`config.mk`:
```
export PLATFORM = asap7
export DESIGN_NAME = lsu_bus_master
export DESIGN_NICKNAME = d
export VERILOG_FILES = /design/src/rtl/lsu_bus_master_pkg.sv /design/src/rtl/lsu_bus_master_align.sv /design/src/rtl/lsu_bus_master.sv
export SDC_FILE = /design/constraint.sdc
export NUM_CORES = 1
export LEC_CHECK = 0
export BUFFER_PORTS_ARGS = -buffer_cell BUFx4_ASAP7_75t_R
export CAP_MARGIN = 20
export CORE_UTILIZATION = 53
export CORNER = WC
export CTS_CLUSTER_SIZE = 8
export DETAILED_ROUTE_END_ITERATION = 12
export PLACE_DENSITY = 0.79
export SLEW_MARGIN = 5
export SYNTH_ARGS = -nofsm -noshare
export SYNTH_HDL_FRONTEND = slang
export SYNTH_HIERARCHICAL = 1
export SYNTH_MINIMUM_KEEP_SIZE = 0
export SYNTH_SLANG_ARGS = --single-unit
```
`constraint.sdc`:
```
# times in ps, capacitances in fF
create_clock -name clk -period 750 [get_ports clk]
set_input_delay 75 -clock clk [delete_from_list [all_inputs] [get_ports clk]]
set_output_delay 75 -clock clk [all_outputs]
set_load 1 [all_outputs]
```
`src/rtl/lsu_bus_master_pkg.sv`:
```
// Shared definitions for the LSU bus master: funct3 codes, FSM states, bus command payload
// and the access legality check.
package lsu_bus_master_pkg;

  localparam int unsigned XLEN = 32;
  localparam int unsigned BE_W = XLEN / 8;

  localparam logic [2:0] F3_B  = 3'b000;
  localparam logic [2:0] F3_H  = 3'b001;
  localparam logic [2:0] F3_W  = 3'b010;
  localparam logic [2:0] F3_BU = 3'b100;
  localparam logic [2:0] F3_HU = 3'b101;

  typedef enum logic [1:0] {
    ST_IDLE = 2'd0,
    ST_REQ  = 2'd1,
    ST_WAIT = 2'd2,
    ST_RESP = 2'd3
  } lsu_state_e;

  typedef struct packed {
    logic            we;
    logic [XLEN-1:0] addr;
    logic [BE_W-1:0] be;
    logic [XLEN-1:0] wdata;
  } bus_cmd_t;

  // Misaligned halfword/word, reserved funct3, or an unsigned-size store.
  function automatic logic access_illegal(input logic       we,
                                          input logic [2:0] funct3,
                                          input logic [1:0] addr_lo);
    logic ill;
    ill = 1'b0;
    case (funct3)
      F3_B:    ill = 1'b0;
      F3_H:    ill = addr_lo[0];
      F3_W:    ill = (addr_lo != 2'b00);
      F3_BU:   ill = we;
      F3_HU:   ill = we | addr_lo[0];
      default: ill = 1'b1;
    endcase
    return ill;
  endfunction

endpackage

```
`src/rtl/lsu_bus_master_align.sv`:
```
// Combinational lane steering: store byte enables / replicated store data and load
// extraction with sign or zero extension.
module lsu_data_align
  import lsu_bus_master_pkg::*;
(
  input  logic [2:0]      funct3,
  input  logic [1:0]      addr_lo,
  input  logic [XLEN-1:0] wdata,
  input  logic [XLEN-1:0] rdata,
  output logic [BE_W-1:0] be,
  output logic [XLEN-1:0] wdata_aligned,
  output logic [XLEN-1:0] rdata_ext
);

  logic [7:0]  byte_sel;
  logic [15:0] half_sel;

  assign byte_sel = rdata[{addr_lo, 3'b000} +: 8];
  assign half_sel = rdata[{addr_lo[1], 4'b0000} +: 16];

  // Store side: size comes from funct3[1:0]; lanes are replicated so be alone selects.
  always_comb begin
    be            = '0;
    wdata_aligned = '0;
    case (funct3[1:0])
      2'b00: begin
        be            = 4'b0001 << addr_lo;
        wdata_aligned = {4{wdata[7:0]}};
      end
      2'b01: begin
        be            = 4'b0011 << {addr_lo[1], 1'b0};
        wdata_aligned = {2{wdata[15:0]}};
      end
      2'b10: begin
        be            = 4'b1111;
        wdata_aligned = wdata;
      end
      default: begin
        be            = '0;
        wdata_aligned = '0;
      end
    endcase
  end

  always_comb begin
    rdata_ext = '0;
    case (funct3)
      F3_B:    rdata_ext = {{24{byte_sel[7]}}, byte_sel};
      F3_H:    rdata_ext = {{16{half_sel[15]}}, half_sel};
      F3_W:    rdata_ext = rdata;
      F3_BU:   rdata_ext = {24'h000000, byte_sel};
      F3_HU:   rdata_ext = {16'h0000, half_sel};
      default: rdata_ext = '0;
    endcase
  end

endmodule

```
`src/rtl/lsu_bus_master.sv`:
```
// Data-memory initiator: one load/store at a time over a req/gnt/rvalid word bus,
// with alignment checking and a responder timeout.
module lsu_bus_master
  import lsu_bus_master_pkg::*;
#(
  parameter int unsigned TIMEOUT_CYCLES = 16
) (
  input  logic            clk,
  input  logic            rst_n,
  input  logic            req_valid,
  output logic            req_ready,
  input  logic            req_we,
  input  logic [2:0]      req_funct3,
  input  logic [XLEN-1:0] req_addr,
  input  logic [XLEN-1:0] req_wdata,
  output logic            rsp_valid,
  output logic [XLEN-1:0] rsp_rdata,
  output logic            rsp_misalign,
  output logic            rsp_timeout,
  output logic            bus_req,
  input  logic            bus_gnt,
  output logic            bus_we,
  output logic [XLEN-1:0] bus_addr,
  output logic [BE_W-1:0] bus_be,
  output logic [XLEN-1:0] bus_wdata,
  input  logic            bus_rvalid,
  input  logic [XLEN-1:0] bus_rdata
);

  localparam int unsigned     CNT_W    = $clog2(TIMEOUT_CYCLES);
  localparam logic [CNT_W-1:0] CNT_LAST = CNT_W'(TIMEOUT_CYCLES - 1);

  lsu_state_e      state_q, state_n;
  bus_cmd_t        cmd_q, cmd_n;
  logic            bus_req_q, bus_req_n;
  logic            rsp_valid_q, rsp_valid_n;
  logic [XLEN-1:0] rsp_rdata_q, rsp_rdata_n;
  logic            rsp_misalign_q, rsp_misalign_n;
  logic            rsp_timeout_q, rsp_timeout_n;
  logic [CNT_W-1:0] cnt_q, cnt_n;
  logic [2:0]      lat_funct3_q, lat_funct3_n;
  logic [1:0]      lat_addr_lo_q, lat_addr_lo_n;

  logic            idle;
  logic [2:0]      al_funct3;
  logic [1:0]      al_addr_lo;
  logic [BE_W-1:0] al_be;
  logic [XLEN-1:0] al_wdata;
  logic [XLEN-1:0] al_rdata;

  assign idle       = (state_q == ST_IDLE);
  // In IDLE the aligner formats the incoming request; afterwards it formats the read word.
  assign al_funct3  = idle ? req_funct3    : lat_funct3_q;
  assign al_addr_lo = idle ? req_addr[1:0] : lat_addr_lo_q;

  lsu_data_align u_align (
    .funct3        (al_funct3),
    .addr_lo       (al_addr_lo),
    .wdata         (req_wdata),
    .rdata         (bus_rdata),
    .be            (al_be),
    .wdata_aligned (al_wdata),
    .rdata_ext     (al_rdata)
  );

  always_comb begin
    state_n        = state_q;
    cmd_n          = cmd_q;
    bus_req_n      = bus_req_q;
    cnt_n          = cnt_q;
    lat_funct3_n   = lat_funct3_q;
    lat_addr_lo_n  = lat_addr_lo_q;
    rsp_valid_n    = 1'b0;
    rsp_rdata_n    = '0;
    rsp_misalign_n = 1'b0;
    rsp_timeout_n  = 1'b0;

    case (state_q)
      ST_IDLE: begin
        if (req_valid) begin
          lat_funct3_n  = req_funct3;
          lat_addr_lo_n = req_addr[1:0];
          if (access_illegal(req_we, req_funct3, req_addr[1:0])) begin
            state_n        = ST_RESP;
            rsp_valid_n    = 1'b1;
            rsp_misalign_n = 1'b1;
          end else begin
            state_n     = ST_REQ;
            bus_req_n   = 1'b1;
            cmd_n.we    = req_we;
            cmd_n.addr  = {req_addr[XLEN-1:2], 2'b00};
            cmd_n.be    = req_we ? al_be : 4'b1111;
            cmd_n.wdata = req_we ? al_wdata : '0;
          end
        end
      end
      ST_REQ: begin
        if (bus_gnt) begin
          state_n   = ST_WAIT;
          bus_req_n = 1'b0;
          cnt_n     = '0;
        end
      end
      ST_WAIT: begin
        cnt_n = cnt_q + CNT_W'(1);
        if (bus_rvalid) begin
          state_n     = ST_RESP;
          rsp_valid_n = 1'b1;
          rsp_rdata_n = cmd_q.we ? '0 : al_rdata;
        end else if (cnt_q == CNT_LAST) begin
          state_n       = ST_RESP;
          rsp_valid_n   = 1'b1;
          rsp_timeout_n = 1'b1;
        end
      end
      ST_RESP: state_n = ST_IDLE;
      default: state_n = ST_IDLE;
    endcase
  end

  always_ff @(posedge clk or negedge rst_n) begin
    if (!rst_n) begin
      state_q        <= ST_IDLE;
      cmd_q          <= '0;
      bus_req_q      <= 1'b0;
      cnt_q          <= '0;
      lat_funct3_q   <= '0;
      lat_addr_lo_q  <= '0;
      rsp_valid_q    <= 1'b0;
      rsp_rdata_q    <= '0;
      rsp_misalign_q <= 1'b0;
      rsp_timeout_q  <= 1'b0;
    end else begin
      state_q        <= state_n;
      cmd_q          <= cmd_n;
      bus_req_q      <= bus_req_n;
      cnt_q          <= cnt_n;
      lat_funct3_q   <= lat_funct3_n;
      lat_addr_lo_q  <= lat_addr_lo_n;
      rsp_valid_q    <= rsp_valid_n;
      rsp_rdata_q    <= rsp_rdata_n;
      rsp_misalign_q <= rsp_misalign_n;
      rsp_timeout_q  <= rsp_timeout_n;
    end
  end

  assign req_ready    = idle;
  assign bus_req      = bus_req_q;
  assign bus_we       = cmd_q.we;
  assign bus_addr     = cmd_q.addr;
  assign bus_be       = cmd_q.be;
  assign bus_wdata    = cmd_q.wdata;
  assign rsp_valid    = rsp_valid_q;
  assign rsp_rdata    = rsp_rdata_q;
  assign rsp_misalign = rsp_misalign_q;
  assign rsp_timeout  = rsp_timeout_q;

endmodule
```
## Word-level counts from Yosys, hierarchy flattened

Cells that the tools add are included.

| storage, ports and cells | value |
|---|---|
| register bits after elaboration | 114 |
| bits of input ports | 105 |
| output and inout bits | 106 |
| word-level logic and storage cells | 83 |

| operators by class | value |
|---|---|
| reduce and logical (&&, ||, !) cells | 12 |
| shifts and indexed selects | 4 |
| add/sub/neg operators | 1 |
| bitwise logic cells | 2 |
| equality and inequality tests | 18 |
| muxes and demuxes | 33 |

Operators by type and width:

| cell | number |
|---|---|
| one-hot mux 32 bit (5 select lines) | 1 |
| 2-to-1 mux 32 bit | 4 |
| one-hot mux 32 bit (3 select lines) | 1 |
| indexed part select 32 x 6 -> 16 bit | 1 |
| indexed part select 32 x 6 -> 8 bit | 1 |
| == test 3 bit (second input constant) | 4 |
| 2-to-1 mux 1 bit | 12 |
| 2-to-1 mux 2 bit | 6 |
| one-hot mux 4 bit (3 select lines) | 1 |
| 2-to-1 mux 4 bit | 2 |
| one-hot mux 2 bit (4 select lines) | 1 |
| one-hot mux 4 bit (2 select lines) | 1 |
| == test 2 bit (second input constant) | 3 |
| == test 3 x 1 -> 1 bit (second input constant) | 2 |
| == test 3 x 2 -> 1 bit (second input constant) | 2 |
| zero test 3 bit | 2 |
| inequality test 2 bit (second input constant) | 3 |
| AND reduction 3 bit | 2 |
| nonzero test 2 bit | 3 |
| one-hot mux 1 bit (5 select lines) | 1 |
| adder 4 x 1 -> 4 bit (second input constant) | 1 |
| == test 2 x 1 -> 1 bit (second input constant) | 2 |
| == test 4 bit (second input constant) | 1 |
| zero test 2 bit | 2 |
| other kinds (9) | 11 |

## Longest topological paths before layout

Gate-level depths: netlist (run 1).

| logic depth | value |
|---|---|
| depth in word-level cells | 7 |
| depth in mapped cells | 12 |
| depth with buffers taken out | 9 |

## Cells and area by module

Netlist (run 1), hierarchy kept.

By module, submodules not included:

| module | area each (um^2) | cells each | seq. area each (um^2) | times used |
|---|---|---|---|---|
| lsu_bus_master | 73.950 | 485 | 43.215 | 1 |
| lsu_data_align | 17.059 | 154 | 0.000 | 1 |

## Worst setup path before layout (run 1)

Ideal clock, no wire load.

| timing | value |
|---|---|
| path type | register to register |
| from | reg state_q[0] |
| to | reg rsp_rdata_q[0] (netlist: rsp_rdata[0]) |
| setup slack | 161.1 ps |
| arrival time | 554.9 ps |
| cell stages (with the launch flop) | 13 |
| path buffers | 4 |
| library setup time | 34.0 ps |
| clock period less this slack | 588.9 ps |
| required time | 716.0 ps |
| cell sequence | DFFASRHQNx1 -> BUFx2 -> AND2x2 -> BUFx2 -> NOR2x1 -> AO21x1 -> BUFx6f -> INVx1 -> BUFx3 -> AND3x2 -> AO21x1 -> AO222x2 -> AND2x2 |

| on the way | value |
|---|---|
| longest elaborated chain between the ends | 7 |
| elaborated cells on any way between the ends | 15 |
| those cells by class | eq/ne (5); shift (2); mux (6); reduce/logical (2) |

Ends and longest elaborated chain:

| item | line | RTL |
|---|---|---|
| start, declared | lsu_bus_master.sv:33 | `lsu_state_e state_q, state_n;` |
| start signal, assigned | lsu_bus_master.sv:134 | `state_q <= state_n;` |
| zero test 2 bit * | lsu_bus_master.sv:51 | `assign idle = (state_q == ST_IDLE);` |
| named net req_ready | lsu_bus_master.sv:11 | `output logic req_ready,` |
| 2-to-1 mux 3 bit * | lsu_bus_master.sv:53 | `assign al_funct3 = idle ? req_funct3 : lat_funct3_q;` |
| named net al_funct3[0] | lsu_bus_master.sv:45 | `logic [2:0] al_funct3;` |
| == test 3 bit (tied with other cells) | lsu_bus_master_align.sv:47 | `case (funct3)` |
| one-hot mux 32 bit (5 select lines) * | lsu_bus_master_align.sv:47 |  |
| named net al_rdata[0] | lsu_bus_master.sv:49 | `logic [XLEN-1:0] al_rdata;` |
| 2-to-1 mux 32 bit * | lsu_bus_master.sv:109 | `rsp_rdata_n = cmd_q.we ? '0 : al_rdata;` |
| 2-to-1 mux 32 bit * | lsu_bus_master.sv:106 | `if (bus_rvalid) begin` |
| 2-to-1 mux 32 bit * | lsu_bus_master.sv:78 | `case (state_q)` |
| named net rsp_rdata_n[0] | lsu_bus_master.sv:37 | `logic [XLEN-1:0] rsp_rdata_q, rsp_rdata_n;` |
| end signal, assigned | lsu_bus_master.sv:141 | `rsp_rdata_q <= rsp_rdata_n;` |
| end, declared | lsu_bus_master.sv:37 |  |

The timed path passes the listed nets; every way through them passes the cells marked *.
A chain may end at the register's enable or synchronous reset.

## Worst setup path in the final report (run 1)

| timing | value |
|---|---|
| from | reg state_q[1] |
| to | reg rsp_rdata_q[24] (netlist: rsp_rdata[24]) |

| on the way | value |
|---|---|
| longest elaborated chain between the ends | 7 |
| elaborated cells on any way between the ends | 15 |
| those cells by class | eq/ne (5); shift (2); mux (6); reduce/logical (2) |

Ends and longest elaborated chain:

| item | line | RTL |
|---|---|---|
| zero test 2 bit * | lsu_bus_master.sv:51 |  |
| 2-to-1 mux 2 bit * | lsu_bus_master.sv:54 | `assign al_addr_lo = idle ? req_addr[1:0] : lat_addr_lo_q;` |
| named net al_addr_lo[1] | lsu_bus_master.sv:46 | `logic [1:0] al_addr_lo;` |
| indexed part select 32 x 6 -> 16 bit or indexed part select 32 x 6 -> 8 bit (tied branches) | lsu_bus_master_align.sv:19, lsu_bus_master_align.sv:18 |  |
| one-hot mux 32 bit (5 select lines) * | lsu_bus_master_align.sv:47 |  |
| named net al_rdata[24] | lsu_bus_master.sv:49 |  |
| 2-to-1 mux 32 bit * | lsu_bus_master.sv:109 |  |
| 2-to-1 mux 32 bit * | lsu_bus_master.sv:106 |  |
| 2-to-1 mux 32 bit * | lsu_bus_master.sv:78 |  |
| named net rsp_rdata_n[24] | lsu_bus_master.sv:37 |  |

Marks and branches as above.

==> impl_metrics.ini, run 1 <==
[floorplanning]
die_h_um = 15.1
top_level_ports = 211
start_util = 0.537
die_x_um = 15.1
core_um2 = 169
std_cell_rows = 48
die_area_um2 = 228

[grt]
grt_pass1_wl_mm = 3.33
overflow = 0
grt_max_degree = 73
grt_use_total = 0.114
grt_pass1_vias = 6652

[yosys]
syn_area_um2 = 91.0
netlist_instances = 639
synthSimpleGateAreaFrac = 0.142
synthAdderAreaFrac = 0
synth_compound_area_frac = 0.271
yosys_register_bits = 114
yosys_most_used_dff = DFFASRHQNx1
synth_comb_area_leader = compound AO/OA/AOI/OAI gates
syn_avg_cell_area_um2 = 0.142
ys_seq_area_frac = 0.475
async_reset_ff_frac = 1.00
ys_warn_count = 33
synth-xor-area-share = 0.00176
yosys.cell_types.count = 32

[critical_path]
crit_chain = AND2x2 -> NOR2x1 -> AO21x1 -> INVx1 -> AOI21x1 -> INVx1 -> AO221x2 -> AND2x2
cp_slowest_cell = INVx1
crit_fanout = 17
crit_path_max_incr_delay_ps = 99
crit_required_ps = 838
startpoint = state_q[1]$_DFFE_PN0P_
start_kind = flop
reg2reg_from = state_q[1]$_DFFE_PN0P_
crit_path_end_kind = flop
crit_type = reg2reg
worst_ep_arrival_time_ps = 738

[hold_path]
hp-class = in2async

[finish]
antenna_cells = 0
stdcell_count = 1091
final_common_cell = BUFx4
synthToLayoutAreaGrowth_pct = 36.4
nets = 1087
drive_above_1_share = 0.436
final_cell_mix = BUFx4, INVx1, DFFASRHQNx1, TIEHIx1, AND2x2
num-fill-cells = 842

[sta]
fin_skew_ps = 8.37
setup_tns_ps = 0
rsz0062_at_grt = false
timing.fmax_ghz = 1.54
worstMarginPinSlew_ps = 210
slew_headroom = 0.343
fin_crit_ps = 650
drv_slew = 0
finalCritPeriodShare = 0.866
setup_violations = 0
report.final.hold_viol_count = 0

[job]
cap_violations = 0

[route]
ant_nets = 0
wl_m2_um = 688
drtIter0Drc = 235
drc_errors = 0
vias = 7092
via_per_inst = 6.50
wl_m4_um = 259
routed_wl_mm = 2.11
firstDrtPassIters = 4
avgRoutedWirePerCell_um = 1.93
dr_wl_m3_mm = 1.03

[place]
place.detailed.hpwl_mm = 1.62
dp.cells = 1020
io_buffer_count = 208
gp_congestion = 0.570

[power]
p_leak_uw = 1.35
vdd_drop_max_uv = 2420
p_per_area_nw_per_um2 = 7060

[clock_network]
clock_sinks = 114
clk_path_buf_depth = 2
cts_tree = built
cts_buffers = 17
cts_root_buffer = BUFx4
htreeDepth = 4
insertion_delay_ps = 122
post_cts_resized = 0
path_clk_slew_ps = 22

[run_status]
status = finished, final reports clean
-- sequential cells by signal, summed over array words and instances (netlist names), 2 cells and up --
register and cells:
lat_addr_lo_q 2, bus_be 4, cnt_q 4, bus_wdata 32, bus_addr 30, state_q 2, lat_funct3_q 3, rsp_rdata 32
-- metal layers --
metal  part of all wire  GRT usage
M2                 0.33      0.254
M3                 0.49      0.223
M4                 0.12     0.0381
M5                0.060     0.0482
M6                    0          0
M7                    0          0
-- cells by family after synthesis --
group | after synthesis
other cells | 2
buf+inv | 165
xor+xnor | 1
flops | 114
compound gates | 212
simple gates | 145
-- power by group --
part / internal (uW) / switching, uW
Clock: 97.0 / 61.5
Combinational: 261 / 200
Sequential: 216 / 40.4
-- layout make-up --
class / count / area (um2) / share of cell area
clock inverters: 10 / 0.860 / 0.00693
tie cells: 116 / 5.07 / 0.0409
inverters: 117 / 5.12 / 0.0412
well taps: 96 / 2.80 / 0.0225
repair buffers: 258 / 25.1 / 0.202
multi-input cells: 358 / 37.7 / 0.304
clock buffers: 22 / 4.26 / 0.0343
flip-flops and latches: 114 / 43.2 / 0.348
-- path summary, 6_finish.rpt --
check,to,cells after the start,slack (ps)
setup / recovery,rsp_rdata[24]$_DFF_PN0_,8,100
hold reg to reg,bus_wdata[7]$_DFFE_PN0P_,1,84
setup reg to reg,rsp_rdata[24]$_DFF_PN0_,8,100
hold / removal,bus_addr[25]$_DFFE_PN0P_,2,13
max in group asynchronous,rsp_rdata[7]$_DFF_PN0_,3,527
min in group clk,rsp_timeout$_DFF_PN0_,4,23
-- per-stage QoR --
step	hold slack [ps]	total power (uW)	utilization	worst slack, ps	area (um2)
2_1_floorplan	46.8	598	-	161	96.0
3_3_place_gp	83.9	711	0.686	138	116
3_5_place_dp	84.3	717	0.686	119	116
4_1_cts	0.0350	879	0.733	110	124
5_1_grt	9.12	910	0.733	72.8	124
6_report	13.2	877	0.733	100	124
-- synth_stat cells, types with 3 or more instances --
cell	instances	area, um2
INVx1	117	5.12
DFFASRHQNx1	114	43.2
AND2x2	67	5.86
AOI21x1	65	7.58
AO21x1	50	4.37
OA21x2	40	4.08
NAND2x1	39	3.41
AO221x2	24	3.85
BUFx2	24	1.75
AO22x1	16	2.10
NOR2x1	16	1.40
BUFx6f	9	1.31
OR3x1	9	0.787
BUFx3	8	0.700
AO222x2	7	1.22
AND3x1	5	0.437
OR4x1	4	0.408
AO221x1	3	0.437
AOI211x1	3	0.525
BUFx4f	3	0.350
-- timing repair --
item,CTS,global route
hold buffers,38,1
setup endpoints to repair,0,0
setup buffers,0,0
endpoints found under the hold margin,76,1
-- worst max-delay path: cells and delay by family (launching register included) --
kind,cells,cell delay (ps)
and+or+nand+nor,3,120
DFF,1,87
AOI/OAI and AO/OA,3,205
buffers and inverters,2,198
Power figures use the tool's default switching activity.
==> run 2, diff against run 1 <==
--- a/config.mk
+++ b/config.mk
@@ -5,13 +5,14 @@
 export SDC_FILE = /design/constraint.sdc
 export NUM_CORES = 1
 export LEC_CHECK = 0
+export ABC_AREA = 1
 export BUFFER_PORTS_ARGS = -buffer_cell BUFx4_ASAP7_75t_R
 export CAP_MARGIN = 20
-export CORE_UTILIZATION = 53
+export CORE_UTILIZATION = 55
 export CORNER = WC
 export CTS_CLUSTER_SIZE = 8
 export DETAILED_ROUTE_END_ITERATION = 12
-export PLACE_DENSITY = 0.79
+export PLACE_DENSITY = 0.8
 export SLEW_MARGIN = 5
 export SYNTH_ARGS = -nofsm -noshare
 export SYNTH_HDL_FRONTEND = slang
==> impl_metrics.ini, run 2 <==
[finish]
regArea_um2 = 43.2
drive_above_1_share = 0.336
synthToLayoutAreaGrowth_pct = 33.2
nets = 1216
final_cell_mix = BUFx4, INVx1, NAND2x1
final_common_cell = BUFx4
num-fill-cells = 997
antenna_cells = 0
final_area_um2 = 135
multi_input_area_um2 = 47.9

[route]
firstDrtPassIters = 3
avgRoutedWirePerCell_um = 1.88
drtIter0Drc = 106
vias = 7775
ant_nets = 0
drc_errors = 0
routed_wl_mm = 2.30
wl_m4_um = 261
wl_m2_um = 815
via_per_inst = 6.35
dr_wl_m3_mm = 1.12

[critical_path]
start_kind = flop
crit_path_max_incr_delay_ps = 141
cp_num_buf_inv = 0
crit_chain = NAND2x2 -> NOR2x1 -> AO21x1 -> NAND2x1 -> NOR2x2 -> AOI22x1 -> NAND2x2 -> AND3x1
reg2reg_to = rsp_rdata[29]$_DFF_PN0_
cp_slowest_cell = NAND2x1
cp_top_family = simple AND/OR/NAND/NOR gates
rr_worst_depth = 8
crit_path_frequent_cell = NAND2x2
crit_required_ps = 862
crit_fanout = 16
r2r_setup_slack_ps = 38
crit_path_end_kind = flop
crit_type = reg2reg
worst_ep_arrival_time_ps = 823
reg2reg_from = state_q[0]$_DFFE_PN0P_

[floorplanning]
start_util = 0.556
die_x_um = 15.6
die_h_um = 15.6
std_cell_rows = 50
core_um2 = 183
die_area_um2 = 243
top_level_ports = 211

[clock_network]
cts_root_buffer = BUFx4
post-cts-setup-buffers = 0
cts_tree = built
clk_path_buf_depth = 2
cts_buffers = 17
insertion_delay_ps = 124
cts-hold-fix-buffers = 35
htreeDepth = 4
path_clk_slew_ps = 23
clock_sinks = 114
post_cts_resized = 0

[yosys]
yosys-top-cells-area = DFFASRHQNx1, NAND2x1, OAI21x1, INVx1, AND3x1
yosys.cell_types.count = 30
yosys_register_bits = 114
yosysMostFrequentCell = INVx1
synthAdderAreaFrac = 0
async_reset_ff_frac = 1.00
synthSimpleGateAreaFrac = 0.269
ys_seq_area_frac = 0.425
ys_warn_count = 33
syn_avg_cell_area_um2 = 0.133
netlist_instances = 766
synth_comb_area_leader = simple AND/OR/NAND/NOR gates
syn_area_um2 = 102
yosys_most_used_dff = DFFASRHQNx1
yosysTopAreaCell = DFFASRHQNx1
synth-xor-area-share = 0.00473
synthTopCellsByCount = INVx1, NAND2x1, DFFASRHQNx1
synth_compound_area_frac = 0.197
synth.top_cell.area_share = 0.425

[sta]
slew_headroom = 0.257
setup_tns_ps = 0
fin_skew_ps = 10.0
fin_crit_ps = 712
setup_violations = 0
timing.fmax_ghz = 1.41
drv_slew = 0
rsz0062_at_grt = false
worstMarginPinSlew_ps = 238
report.final.hold_viol_count = 0
finalCritPeriodShare = 0.949

[grt]
busiest_layer = M2
overflow = 0
m4_usage = 0.0457
m3_usage = 0.236
grt_pass1_wl_mm = 3.66
grt_max_degree = 72
grt_use_total = 0.117
grt_pass1_vias = 7397
m2_usage = 0.260

[hold_path]
hold_path_end = rsp_rdata[8]$_DFF_PN0_
hold_start = bus_rdata[8]
hp-class = in2reg
min_path_cells = 4

[place]
dpl-instance-area_um2 = 128
gp_congestion = 0.573
place.detailed.hpwl_mm = 1.72
io_buffer_count = 208

[power]
p_leak_uw = 1.49
p_per_area_nw_per_um2 = 6730
vdd_drop_max_uv = 2670

[run_status]
status = finished, final reports clean

[job]
cap_violations = 0
[run 2: where the power goes]
group,total [uW],switching [uW],leakage [uW],internal (uW)
Combinational,517,275,1.15,241
Sequential,236,37.2,0.244,199
Clock,157,67.2,0.0983,89.9
Total,911,380,1.49,529
[run 2: worst register-to-register path, delay by kind of cell, from the launching register on]
kind / cells / stage delay [ps]
compound gates: 2 / 152
flops: 1 / 130
simple gates: 6 / 417
[run 2: final cells by class]
cell class              count  area share
clock buffers              19      0.0279
clock inverters            13      0.0106
inverters                 134      0.0440
multi-input cells         469       0.354
flip-flops and latches    114       0.319
well taps                 100      0.0215
tie cells                 116      0.0375
repair buffers            259       0.186
[run 2: how the worst max path moves through the flow]
stage / slack [ps] / to / start / cells past startpoint
floorplan: 159 / rsp_rdata[18]$_DFF_PN0_ / state_q[0]$_DFFE_PN0P_ / 11
global placement: 70 / rsp_rdata[22]$_DFF_PN0_ / state_q[0]$_DFFE_PN0P_ / 8
detailed placement: 59 / rsp_rdata[29]$_DFF_PN0_ / state_q[0]$_DFFE_PN0P_ / 8
CTS: 50 / rsp_rdata[29]$_DFF_PN0_ / state_q[0]$_DFFE_PN0P_ / 8
global route: 17 / rsp_rdata[21]$_DFF_PN0_ / state_q[0]$_DFFE_PN0P_ / 8
finish: 38 / rsp_rdata[29]$_DFF_PN0_ / state_q[0]$_DFFE_PN0P_ / 8
[run 2: logic make-up after synthesis]
logic type | after synthesis
xor gates and xnor gates | 3
and+or+nand+nor | 293
DFF | 114
AOI/OAI and AO/OA | 173
buffers and inverters | 181
other | 2
[run 2: metal layers]
metal	vias to the layer above	part of all wire
M1	2963	-
M2	4165	0.35
M3	523	0.48
M4	124	0.11
M5	0	0.047
M6	0	0
M7	-	0
[run 2: metrics by stage]
stage | hold slack [ps] | instances | total power (uW) | setup slack, ps | util
finish | 14.1 | 1224 | 911 | 38.5 | 0.740
global route | 7.30 | 1224 | 947 | 16.6 | 0.740
CTS | 9.31 | 1224 | 912 | 50.3 | 0.740
detailed placement | 82.0 | 1157 | 752 | 58.7 | 0.698
global placement | 81.2 | 1157 | 747 | 69.6 | 0.698
floorplan | 46.8 | 880 | 629 | 159 | -
==> run 3, diff against run 2 <==
--- a/config.mk
+++ b/config.mk
@@ -13,6 +13,7 @@
 export CTS_CLUSTER_SIZE = 8
 export DETAILED_ROUTE_END_ITERATION = 12
 export PLACE_DENSITY = 0.8
+export REMOVE_ABC_BUFFERS = 1
 export SLEW_MARGIN = 5
 export SYNTH_ARGS = -nofsm -noshare
 export SYNTH_HDL_FRONTEND = slang
==> impl_metrics.ini, run 3 (synthesis results as in run 2) <==
[floorplanning]
start_util = 0.556
die_x_um = 15.6
top_level_ports = 211
die_area_um2 = 243
std_cell_rows = 50
die_h_um = 15.6
core_um2 = 183

[critical_path]
rr_worst_depth = 8
reg2reg_to = rsp_rdata[29]$_DFF_PN0_
crit_path_end_kind = flop
crit_fanout = 16
crit_required_ps = 859
crit_type = reg2reg
worst_ep_arrival_time_ps = 833
reg2reg_from = state_q[0]$_DFFE_PN0P_
start_kind = flop
r2r_setup_slack_ps = 26

[run_status]
status = finished, final reports clean

[sta]
drv_slew = 0
fin_skew_ps = 8.27
timing.fmax_ghz = 1.38
finalCritPeriodShare = 0.966
report.final.hold_viol_count = 0
slew_headroom = 0.284
hold_ws_ps = 19.5
rsz0062_at_grt = false
fin_crit_ps = 724
setup_violations = 0
worstMarginPinSlew_ps = 229

[route]
avgRoutedWirePerCell_um = 1.83
ant_nets = 0
firstDrtPassIters = 3
via_per_inst = 6.26
routed_wl_mm = 2.23
drtIter0Drc = 107
drc_errors = 0
vias = 7653

[finish]
final_cell_mix = BUFx4, INVx1, NAND2x1
final_common_cell = BUFx4
drive_above_1_share = 0.337
synthToLayoutAreaGrowth_pct = 33.4
final_area_um2 = 136
nets = 1218
antenna_cells = 0

[clock_network]
cts_buffers = 17
htreeDepth = 4
cts_tree = built
post_cts_resized = 0
clk_path_buf_depth = 2
insertion_delay_ps = 121
path_clk_slew_ps = 21
clock_sinks = 114
cts_root_buffer = BUFx4

[place]
dpl-instance-area_um2 = 128
gp_congestion = 0.564
io_buffer_count = 208
place.detailed.hpwl_mm = 1.69

[power]
vdd_drop_max_uv = 2660
p_leak_uw = 1.51
p_per_area_nw_per_um2 = 6710

[hold_path]
hold_path_end = rsp_rdata[11]$_DFF_PN0_
hp-class = in2reg
hold_start = bus_rdata[11]
min_path_cells = 4

[job]
cap_violations = 0

[grt]
m2_usage = 0.263
grt_use_total = 0.114
overflow = 0
grt_max_degree = 65
grt_pass1_vias = 7274
busiest_layer = M2
grt_pass1_wl_mm = 3.58
m4_usage = 0.0448
m3_usage = 0.221
==> run 3: final cells by class <==
cell class | count | area [um2]
Clock buffer | 26 | 4.77
Clock inverter | 3 | 0.233
Fill cell | 993 | 47.4
Inverter | 134 | 5.96
Multi-Input combinational cell | 469 | 47.9
Sequential cell | 114 | 43.2
Tap cell | 100 | 2.92
Tie cell | 116 | 5.07
Timing Repair Buffer | 261 | 25.5
==> run 3: timing repair <==
action | CTS | global route
hold buffers | 33 | 1
setup buffers | 0 | 0
endpoints found under the hold margin | 81 | 3
==> run 3: power breakdown <==
part / internal [uW] / total [uW] / switching (uW)
clock: 102 / 157 / 54.9
combinational: 241 / 517 / 275
sequential: 199 / 236 / 36.7
==> run 3: routing by layer <==
layer	vias to the layer above	wire, um
M7	-	0
M5	2	97
M1	2964	-
M6	2	0
M3	545	1050
M4	100	299
M2	4040	783
==> run 3: worst max-delay path by stage <==
stage / from / end / slack (ps)
after floorplan: state_q[0]$_DFFE_PN0P_ / bus_be[0]$_DFFE_PN0P_ / -531
after global routing: state_q[0]$_DFFE_PN0P_ / rsp_rdata[31]$_DFF_PN0_ / 4
after detailed placement: state_q[0]$_DFFE_PN0P_ / rsp_rdata[29]$_DFF_PN0_ / 35
after global placement: state_q[0]$_DFFE_PN0P_ / rsp_rdata[25]$_DFF_PN0_ / 48
after CTS: state_q[0]$_DFFE_PN0P_ / rsp_rdata[29]$_DFF_PN0_ / 28
final: state_q[0]$_DFFE_PN0P_ / rsp_rdata[29]$_DFF_PN0_ / 26
==> run 3: worst max-delay path, cell delays in order (launching register included) <==
cell	delay (ps)
DFFASRHQNx1	128
NAND2x2	74
NOR2x1	29
AO21x1	94
NAND2x1	147
NOR2x2	126
AOI22x1	54
NAND2x2	20
AND3x1	32
==> run 3: stage by stage <==
step / TNS, ps / power [uW] / util / setup slack [ps] / cells
after CTS: 0 / 913 / 0.741 / 27.8 / 1222
after global placement: 0 / 749 / 0.700 / 48.0 / 1160
after global routing: 0 / 947 / 0.741 / 4.47 / 1223
after floorplan: -33041 / 624 / - / -531 / 833
final: 0 / 910 / 0.741 / 25.6 / 1223
after detailed placement: 0 / 754 / 0.700 / 34.8 / 1160
